File: src/rtl/lcd_seq_pkg.sv
// State encodings and per-state output decode for the LCD panel power sequencer.
// COOL is not a separate encoding: it is ST_OFF with the sequencer's cool flag set.
package lcd_seq_pkg;

  typedef enum logic [2:0] {
    ST_OFF    = 3'd0,
    ST_PWR_UP = 3'd1,
    ST_VID_UP = 3'd2,
    ST_BL_UP  = 3'd3,
    ST_RUN    = 3'd4,
    ST_BL_DN  = 3'd5,
    ST_VID_DN = 3'd6,
    ST_VDD_DN = 3'd7
  } lcd_state_t;

  typedef struct packed {
    logic vdd;
    logic video;
    logic led;
    logic pwm;
  } seq_out_t;

  localparam seq_out_t OUT_OFF    = 4'b0000;
  localparam seq_out_t OUT_PWR_UP = 4'b1000;
  localparam seq_out_t OUT_VID_UP = 4'b1100;
  localparam seq_out_t OUT_BL_UP  = 4'b1110;
  localparam seq_out_t OUT_RUN    = 4'b1111;
  localparam seq_out_t OUT_BL_DN  = 4'b1110;
  localparam seq_out_t OUT_VID_DN = 4'b1100;
  localparam seq_out_t OUT_VDD_DN = 4'b1000;
  localparam seq_out_t OUT_COOL   = 4'b0000;

endpackage

File: src/rtl/lcd_bl_pwm.sv
// Backlight PWM: prescaler, 8-bit period counter and period-aligned brightness latch.
// Output is a register gated by enable, so it drops on the same edge enable drops.
module lcd_bl_pwm #(
  parameter int PWM_PRESCALE = 4
) (
  input  logic       clk,
  input  logic       rst_n,
  input  logic       enable,
  input  logic [7:0] brightness,
  output logic       pwm
);

  localparam int PS_W = (PWM_PRESCALE > 1) ? $clog2(PWM_PRESCALE) : 1;
  localparam logic [PS_W-1:0] PS_LAST = PS_W'(PWM_PRESCALE - 1);

  logic [PS_W-1:0] presc;
  logic [7:0]      pwm_cnt;
  logic [7:0]      bright_q;
  logic            pwm_q;
  logic            step;

  assign step = (presc == PS_LAST);

  // While idle the counter sits at the start of a period, so the first RUN
  // cycle already carries the right compare result for count 0.
  always_ff @(posedge clk or negedge rst_n) begin
    if (!rst_n) begin
      presc    <= '0;
      pwm_cnt  <= '0;
      bright_q <= '0;
      pwm_q    <= 1'b0;
    end else if (!enable) begin
      presc    <= '0;
      pwm_cnt  <= '0;
      bright_q <= brightness;
      pwm_q    <= (brightness != 8'd0);
    end else if (step) begin
      presc   <= '0;
      pwm_cnt <= pwm_cnt + 8'd1;
      if (pwm_cnt == 8'hFF) begin
        bright_q <= brightness;
        pwm_q    <= (brightness != 8'd0);
      end else begin
        pwm_q <= ((pwm_cnt + 8'd1) < bright_q);
      end
    end else begin
      presc <= presc + PS_W'(1);
    end
  end

  assign pwm = enable & pwm_q;

endmodule

File: src/rtl/lcd_power_seq.sv
// Panel VDD / video / backlight power sequencer with timed up/down phases and cooldown.
// Outputs register on the edge entering each state; aborts mid power-up unwind from the matching down state.
module lcd_power_seq
  import lcd_seq_pkg::*;
#(
  parameter int T_VDD        = 4000,
  parameter int T_VID        = 14400,
  parameter int T_BL         = 720,
  parameter int T_COOL       = 36000,
  parameter int PWM_PRESCALE = 4,
  parameter int CNT_W        = 24
) (
  input  logic       clk,
  input  logic       rst_n,
  input  logic       power_req,
  input  logic       link_locked,
  input  logic [7:0] brightness,
  output logic       panel_vdd_en,
  output logic       video_en,
  output logic       led_en,
  output logic       led_pwm,
  output logic       ready,
  output logic [2:0] state
);

  localparam logic [CNT_W-1:0] D_VDD  = CNT_W'(T_VDD - 1);
  localparam logic [CNT_W-1:0] D_VID  = CNT_W'(T_VID - 1);
  localparam logic [CNT_W-1:0] D_BL   = CNT_W'(T_BL - 1);
  localparam logic [CNT_W-1:0] D_COOL = CNT_W'(T_COOL - 1);
  localparam logic [CNT_W-1:0] ONE    = CNT_W'(1);

  logic             go;
  lcd_state_t       st;
  logic             cool;
  logic [CNT_W-1:0] cnt;
  seq_out_t         outs;

  assign go = power_req & link_locked;

  always_ff @(posedge clk or negedge rst_n) begin
    if (!rst_n) begin
      st   <= ST_OFF;
      cool <= 1'b0;
      cnt  <= '0;
      outs <= OUT_OFF;
    end else begin
      case (st)
        ST_OFF: begin
          if (cool) begin
            if (cnt == '0) cool <= 1'b0;
            else           cnt  <= cnt - ONE;
          end else if (go) begin
            st <= ST_PWR_UP; cnt <= D_VDD; outs <= OUT_PWR_UP;
          end
        end
        ST_PWR_UP: begin
          if (!go) begin
            st <= ST_VDD_DN; cnt <= D_VDD; outs <= OUT_VDD_DN;
          end else if (cnt == '0) begin
            st <= ST_VID_UP; cnt <= D_VID; outs <= OUT_VID_UP;
          end else begin
            cnt <= cnt - ONE;
          end
        end
        ST_VID_UP: begin
          if (!go) begin
            st <= ST_VID_DN; cnt <= D_VID; outs <= OUT_VID_DN;
          end else if (cnt == '0) begin
            st <= ST_BL_UP; cnt <= D_BL; outs <= OUT_BL_UP;
          end else begin
            cnt <= cnt - ONE;
          end
        end
        ST_BL_UP: begin
          if (!go) begin
            st <= ST_BL_DN; cnt <= D_BL; outs <= OUT_BL_DN;
          end else if (cnt == '0) begin
            st <= ST_RUN; outs <= OUT_RUN;
          end else begin
            cnt <= cnt - ONE;
          end
        end
        ST_RUN: begin
          if (!go) begin
            st <= ST_BL_DN; cnt <= D_BL; outs <= OUT_BL_DN;
          end
        end
        // Down phases ignore go: once started, the panel always reaches OFF.
        ST_BL_DN: begin
          if (cnt == '0) begin
            st <= ST_VID_DN; cnt <= D_VID; outs <= OUT_VID_DN;
          end else begin
            cnt <= cnt - ONE;
          end
        end
        ST_VID_DN: begin
          if (cnt == '0) begin
            st <= ST_VDD_DN; cnt <= D_VDD; outs <= OUT_VDD_DN;
          end else begin
            cnt <= cnt - ONE;
          end
        end
        ST_VDD_DN: begin
          if (cnt == '0) begin
            st <= ST_OFF; cool <= 1'b1; cnt <= D_COOL; outs <= OUT_COOL;
          end else begin
            cnt <= cnt - ONE;
          end
        end
      endcase
    end
  end

  lcd_bl_pwm #(
    .PWM_PRESCALE(PWM_PRESCALE)
  ) u_bl_pwm (
    .clk       (clk),
    .rst_n     (rst_n),
    .enable    (outs.pwm),
    .brightness(brightness),
    .pwm       (led_pwm)
  );

  assign panel_vdd_en = outs.vdd;
  assign video_en     = outs.video;
  assign led_en       = outs.led;
  assign ready        = outs.pwm;
  assign state        = st;

endmodule

File: config.mk
export PLATFORM = asap7
export DESIGN_NAME = lcd_power_seq
export DESIGN_NICKNAME = d
export VERILOG_FILES = /design/src/rtl/lcd_seq_pkg.sv /design/src/rtl/lcd_bl_pwm.sv /design/src/rtl/lcd_power_seq.sv
export SDC_FILE = /design/constraint.sdc
export NUM_CORES = 1
export LEC_CHECK = 0
export CAP_MARGIN = 5
export CORE_AREA = 1 1 10.6 20.2
export CORNER = BC
export CTS_BUF_LIST = BUFx2_ASAP7_75t_R
export DETAILED_ROUTE_END_ITERATION = 16
export DIE_AREA = 0 0 11.6 21.2
export DONT_BUFFER_PORTS = 1
export PLACE_DENSITY_LB_ADDON = 0.25
export SKIP_LAST_GASP = 1
export SYNTH_ARGS = -nofsm -noshare
export SYNTH_HDL_FRONTEND = slang
export SYNTH_SLANG_ARGS = --single-unit
File: constraint.sdc
# times in ps, capacitances in fF
create_clock -name clk -period 620 [get_ports clk]
set_clock_uncertainty 5 [all_clocks]
set_input_delay 186 -clock clk [delete_from_list [all_inputs] [get_ports clk]]
set_output_delay 186 -clock clk [all_outputs]
set_load 5 [all_outputs]
==> results.md, run 1 <==
* RSZ-0062 raised after global routing: false
* Peak supply drop at 1.10 mV
* Mean Syn Cell Area at 0.138 µm²
* Rel. slew slack at 0.550
* Height of the die at 21.2 µm
* Core Rows at 70
* Yosys top cell area share at 0.363
* GR peak layer: M3
* Largest net degree at the start of global routing at 52
* Type of the most critical hold path: flip-flop to flip-flop
* Total power per unit cell area at 2660 nW/µm²
* Finished Cell Area at 58.3 µm²
* Sink Count at 51
* I/O pin total at 20
* Post-synthesis sequential area ratio at 0.363
* CTS Buf Count at 5
* Detailed Route Iter0 Violations at 139
* Post-DR wirelength/cell at 2.20 µm
* Crit path launch type: flip-flop
* Status: complete, no violations
* # DRC at 0
* Post-cts sizing count at 0
* Cell family with most CP delay: flip-flops
* Worst-path cell chain: INVx1
* Critical Path End Type: output port
* M3 Usage GRT at 0.156
* WS Path Type: flip-flop to output port
* Max Clk Rate at 2470 MHz
* Pre-CTS setup slack at 228 ps
* First-pass GRT wire length at 1.85 mm
* Ratio of cells with drive above 1 in the final layout at 0.235
* Bufs and invs on worst path at 1
* M4 usage at 0.0130
* Crit path DAT at 213 ps
* Die area at 246 µm²
* DR vias at 3692
* Setup ws final at 216 ps
* Final Hold Violating Endpoints at 0
* Post-CTS setup buffer count at 0
* Final net count at 432
* Critical path's largest stage delay at 96 ps
* DR pass1 iterations at 3
* Grt total ovfl at 0
* HPWL Detailed at 943 µm
* Die Wd at 11.6 µm
* Main synth FF type: DFFASRHQNx1
* Placed inst area at 57.7 µm²
* Fin. max-slew vios at 0
* Core Area at 181 µm²
* Worst-margin pin slew at 144 ps
* Worst-Skew Late Latency at 45 ps
* Starting Density at 0.295
* CP max-delay cell: DFFASRHQNx1
* CTS max path bufs at 2
* Setup TNS at 0 ps
* Post-Synthesis Cells at 385
* Routed WL at 1.23 mm
* Synth cell types at 44
* Vias in the first global route at 3394
* Most frequent cells in the layout: 51 x DFFASRHQNx1, 51 x TIEHIx1, 31 x AO21x1
* Crit Path Max Fanout at 20
* Hold buffers post-CTS at 0
* Remaining antenna violation count after routing at 0
* Global-route track usage on M2 at 0.100
* N_diodes at 0
* Synthesis-stage register bit count at 51
* Lkg Pwr at 32.3 nW
* Worst path required time at 429 ps
* Post-synth top area cell: DFFASRHQNx1
* Post-synthesis cell area at 53.2 µm²
* Tmin final at 404 ps
* # port buffers at 0
* Max cap viols at 0
* CTS tree: done
* Root Buffer: BUFx2
* Ranking of synthesized cells by area: DFFASRHQNx1 36%, AO21x1 5.1%, OA21x2 5.0%
* H-tree depth at 2
* Final period util at 0.652
* Async set-reset flop share out of synthesis at 1.00
* DR vias/cell at 6.58
* Area Growth Syn to Fin at 9.47%
* Clock-pin slew of the registers on the worst-case setup and hold paths at 32 ps
* Final setup vio count at 0
* Gr usage total at 0.0605
* GPL Wtd Cong at 0.537
* Yosys warning total at 1
cell families after synthesis:
family	count (synthesis)	synth area share
flip-flops	51	0.363
AO/OA/AOI/OAI	124	0.271
adder cells (fa/ha/maj)	3	0.00739
other	1	0.000821
XOR/XNOR	19	0.0575
buffers and inverters	54	0.0608
AND/OR/NAND/NOR	133	0.240
Yosys cell counts (3+ instances only):
cell	count
DFFASRHQNx1	51
AO21x1	31
NAND2x1	30
INVx1	29
OA21x2	26
AND3x1	22
AND2x2	18
BUFx2	17
AND4x1	15
OR3x1	14
OAI21x1	13
XNOR2x2	12
NOR2x1	10
AOI21x1	8
OA211x2	8
AO221x1	7
AO32x1	7
OR4x1	6
XOR2x2	6
AO22x1	5
AOI211x1	5
AOI22x1	5
OAI22x1	5
OR2x2	4
AND5x1	3
BUFx3	3
INVx2	3
MAJx2	3
layout make-up:
class	count	area [µm²]
clock buffer	7	0.510
clock inverter	1	0.0583
fill	880	122
inverter	32	1.44
multi-input combinational	279	30.6
sequential	51	19.3
tap	140	4.08
tie	51	2.23
sequential cells by signal, summed over array words and instances (netlist names):
register	count
u_bl_pwm.pwm_cnt	8
video_en	1
u_bl_pwm.presc	2
led_en	1
u_bl_pwm.pwm_q	1
panel_vdd_en	1
cool	1
state	3
u_bl_pwm.bright_q	8
cnt	24
ready	1
per-stage QoR:
step / total power [mW] / instances / hold WS [ps] / utilization
detailed placement: 0.101 / 553 / 36.4 / 0.320
global placement: 0.101 / 553 / 34.5 / 0.320
floorplan: 0.100 / 435 / 32.1 / -
global route: 0.161 / 561 / 37.0 / 0.323
CTS: 0.156 / 561 / 36.0 / 0.323
finish: 0.155 / 561 / 35.6 / 0.323
layer usage:
metal	wire length (µm)	up-vias
M4	56	14
M1	-	1404
M6	0	0
M7	0	-
M3	767	118
M5	30	0
M2	377	2156
report_power, final:
group	leakage (nW)	switching, mW	internal (mW)
Clock	0.337	0.0411	0.0157
Sequential	5.89	0.00128	0.0881
Combinational	26.1	0.00546	0.00308
path summary, 6_finish.rpt:
path | start | endpoint | slack [ps] | cells after the start
worst max-delay path | state[1] | state[1] | 216 | 1
worst min-delay path | video_en | video_en | 36 | 1
worst max register to register | state[2] | cnt[19] | 286 | 6
worst min register to register | video_en | video_en | 36 | 1
max in group asynchronous | rst_n | cnt[19] | 476 | 0
min in group asynchronous | rst_n | u_bl_pwm.presc[1] | 114 | 0
(Power assumes the default switching activity.)
==> run 2, diff against run 1 <==
==> constraint.sdc (replaced) <==
# times in ps, capacitances in fF
create_clock -name clk -period 340 [get_ports clk]
set_clock_uncertainty 5 [all_clocks]
set_input_delay 102 -clock clk [delete_from_list [all_inputs] [get_ports clk]]
set_output_delay 102 -clock clk [all_outputs]
set_load 5 [all_outputs]
==> results.md, run 2 (synthesized netlist as in run 1, its figures left out) <==
* Status: complete, no violations
* CTS Buf Count at 5 (unchanged)
* Post-CTS setup buffer count at 0 (unchanged)
* Tmin final at 282 ps
* Comb pwr share at 0.056 (about the same)
* Core Rows at 70 (unchanged)
* Detailed Route Iter0 Violations at 59 (-58%)
* Most frequent cells in the layout: 51 x DFFASRHQNx1, 51 x TIEHIx1, 31 x AO21x1
* Internal power at 192 µW (+80%)
* Worst r2r src: cnt[0]
* Hold buffers post-CTS at 0 (unchanged)
* Final net count at 438 (+1.4%)
* WS Path Type: flip-flop to output port
* Max Clk Rate at 3550 MHz
* Ratio of cells with drive above 1 in the final layout at 0.244 (+0.00898)
* DR vias/cell at 6.75 (+2.6%)
* Post-DR wirelength/cell at 2.16 µm (-1.5%)
* Root Buffer: BUFx2
* Worst-path cell chain: INVx1 -> BUFx3
* Setup TNS at 0 ps (unchanged)
* I/O pin total at 20 (unchanged)
* Sequential Power Share at 0.586 (+0.009)
* Critical Path End Type: output port
* # port buffers at 0 (unchanged)
* FILL cells at 886 (+0.68%)
* RR Endpoint: cnt[9]
* RSZ-0062 raised after global routing: false
* Switching share of power at 0.310 (+0.000455)
* First-pass GRT wire length at 1.90 mm (+2.6%)
* Worst path required time at 233 ps (-196 ps)
* DR pass1 iterations at 4 (+1)
* GPL Wtd Cong at 0.519 (-3.4%)
* N_diodes at 0 (unchanged)
* Area Growth Syn to Fin at 10.4%
* DR vias at 3821 (+3.5%)
* Rel. slew slack at 0.778 (+0.228)
* Worst-Skew Late Latency at 45 ps (about the same)
* M4 WL at 63 µm (+13%)
* Final setup vio count at 0 (unchanged)
* Crit path launch type: flip-flop
* Clock-pin slew of the registers on the worst-case setup and hold paths at 34 ps (+2 ps)
* Regs by FF count: cnt: 24 flops, u_bl_pwm.bright_q: 8 flops, u_bl_pwm.pwm_cnt: 8 flops
* Lkg Pwr at 33.1 nW (+2.3%)
* Crit path DAT at 175 ps (-39 ps)
* CTS max path bufs at 2 (unchanged)
* # DRC at 0 (unchanged)
* Final period util at 0.828
* Starting Density at 0.295 (unchanged)
* Cell depth of the worst flop-to-flop path at 6 (unchanged)
* Critical path's largest stage delay at 68 ps (-29 ps)
* Routed WL at 1.22 mm (-0.65%)
* Post-cts sizing count at 0 (unchanged)
* Remaining antenna violation count after routing at 0 (unchanged)
* Grt total ovfl at 0 (unchanged)
* Worst-margin pin slew at 71.1 ps (-72.9 ps)
* Cell family with most CP delay: flip-flops
* Core Area at 181 µm² (unchanged)
* Crit Path Max Fanout at 8 (-60%)
* Total power per unit cell area at 4730 nW/µm² (+78%)
* Fin. max-slew vios at 0 (unchanged)
* Switching power at 86.2 µW (+80%)
* Final Hold Violating Endpoints at 0 (unchanged)
* M2 layer wirelength in the final routing at 368 µm (-2.4%)
* Gr usage total at 0.0611 (+0.000612)
* Routed wl M3 at 749 µm (-2.3%)
* H-tree depth at 2 (unchanged)
* Largest net degree at the start of global routing at 52 (unchanged)
* Peak supply drop at 1.89 mV (+71%)
* Die area at 246 µm² (unchanged)
* Hold Slack at 30.5 ps (-5.10 ps)
* Largest register FFs at 24 (unchanged)
* Bufs and invs on worst path at 2 (+1)
* Die Wd at 11.6 µm (unchanged)
* CTS tree: done
* Max cap viols at 0 (unchanged)
* Sink Count at 51 (unchanged)
* CP max-delay cell: DFFASRHQNx1
* Most flops, register: cnt
* Crit path from: state[1]
* R2R setup slack at 88 ps (-199 ps)
* HPWL Detailed at 945 µm (+0.16%)
* Height of the die at 21.2 µm (unchanged)
* Vias in the first global route at 3541 (+4.3%)
* Type of the most critical hold path: input port to asynchronous set/reset pin
* Clk pwr share at 0.358 (-0.009)
run 2: cell types whose count changed in the layout (fill, tap and decap cells not counted):
cell and delta:
BUFx3 +6, INVx2 -1, BUFx2 -1, INVx3 +1
run 2: metal layers:
metal	vias to the layer above	share of wire	GRT usage
M3	142	0.61	0.154
M6	0	0	0
M4	22	0.051	0.0122
M5	0	0.034	0.0204
M1	1416	-	-
M7	-	0	0
M2	2241	0.30	0.105
run 2: worst max-delay path by stage:
stage,endpoint,cells past startpoint,slack [ps]
4_1_cts,state[1],2,57
6_report,state[1],2,58
5_1_grt,state[1],2,51
2_1_floorplan,cnt[16],7,85
3_5_place_dp,cnt[11],7,68
3_3_place_gp,cnt[11],7,69
run 2: power groups by stage:
stage / clock [mW] / combinational (mW) / sequential (mW)
after global placement: 0 / 0.0153 / 0.168
final: 0.0995 / 0.0156 / 0.163
after detailed placement: 0 / 0.0153 / 0.168
after global routing: 0.109 / 0.0165 / 0.163
after CTS: 0.103 / 0.0153 / 0.163
after floorplan: 0 / 0.0149 / 0.168
run 2: area by class of cell:
cell class | count | area (µm²) | share of cell area
Clock inverter | 1 | 0.0729 | 0.00124
Timing Repair Buffer | 6 | 0.525 | 0.00893
Tap cell | 140 | 4.08 | 0.0695
Inverter | 32 | 1.44 | 0.0246
Tie cell | 51 | 2.23 | 0.0380
Multi-Input combinational cell | 279 | 30.6 | 0.521
Sequential cell | 51 | 19.3 | 0.329
Clock buffer | 6 | 0.437 | 0.00744
run 2: metrics by stage:
step | worst slack (ps) | area (µm²) | utilization | power (mW) | cells
6_report | 58.4 | 58.8 | 0.325 | 0.278 | 566
4_1_cts | 57.2 | 58.8 | 0.325 | 0.281 | 566
2_1_floorplan | 84.8 | 55.4 | - | 0.183 | 435
3_3_place_gp | 69.0 | 58.2 | 0.322 | 0.183 | 559
3_5_place_dp | 68.2 | 58.2 | 0.322 | 0.183 | 559
5_1_grt | 50.7 | 58.8 | 0.325 | 0.289 | 566
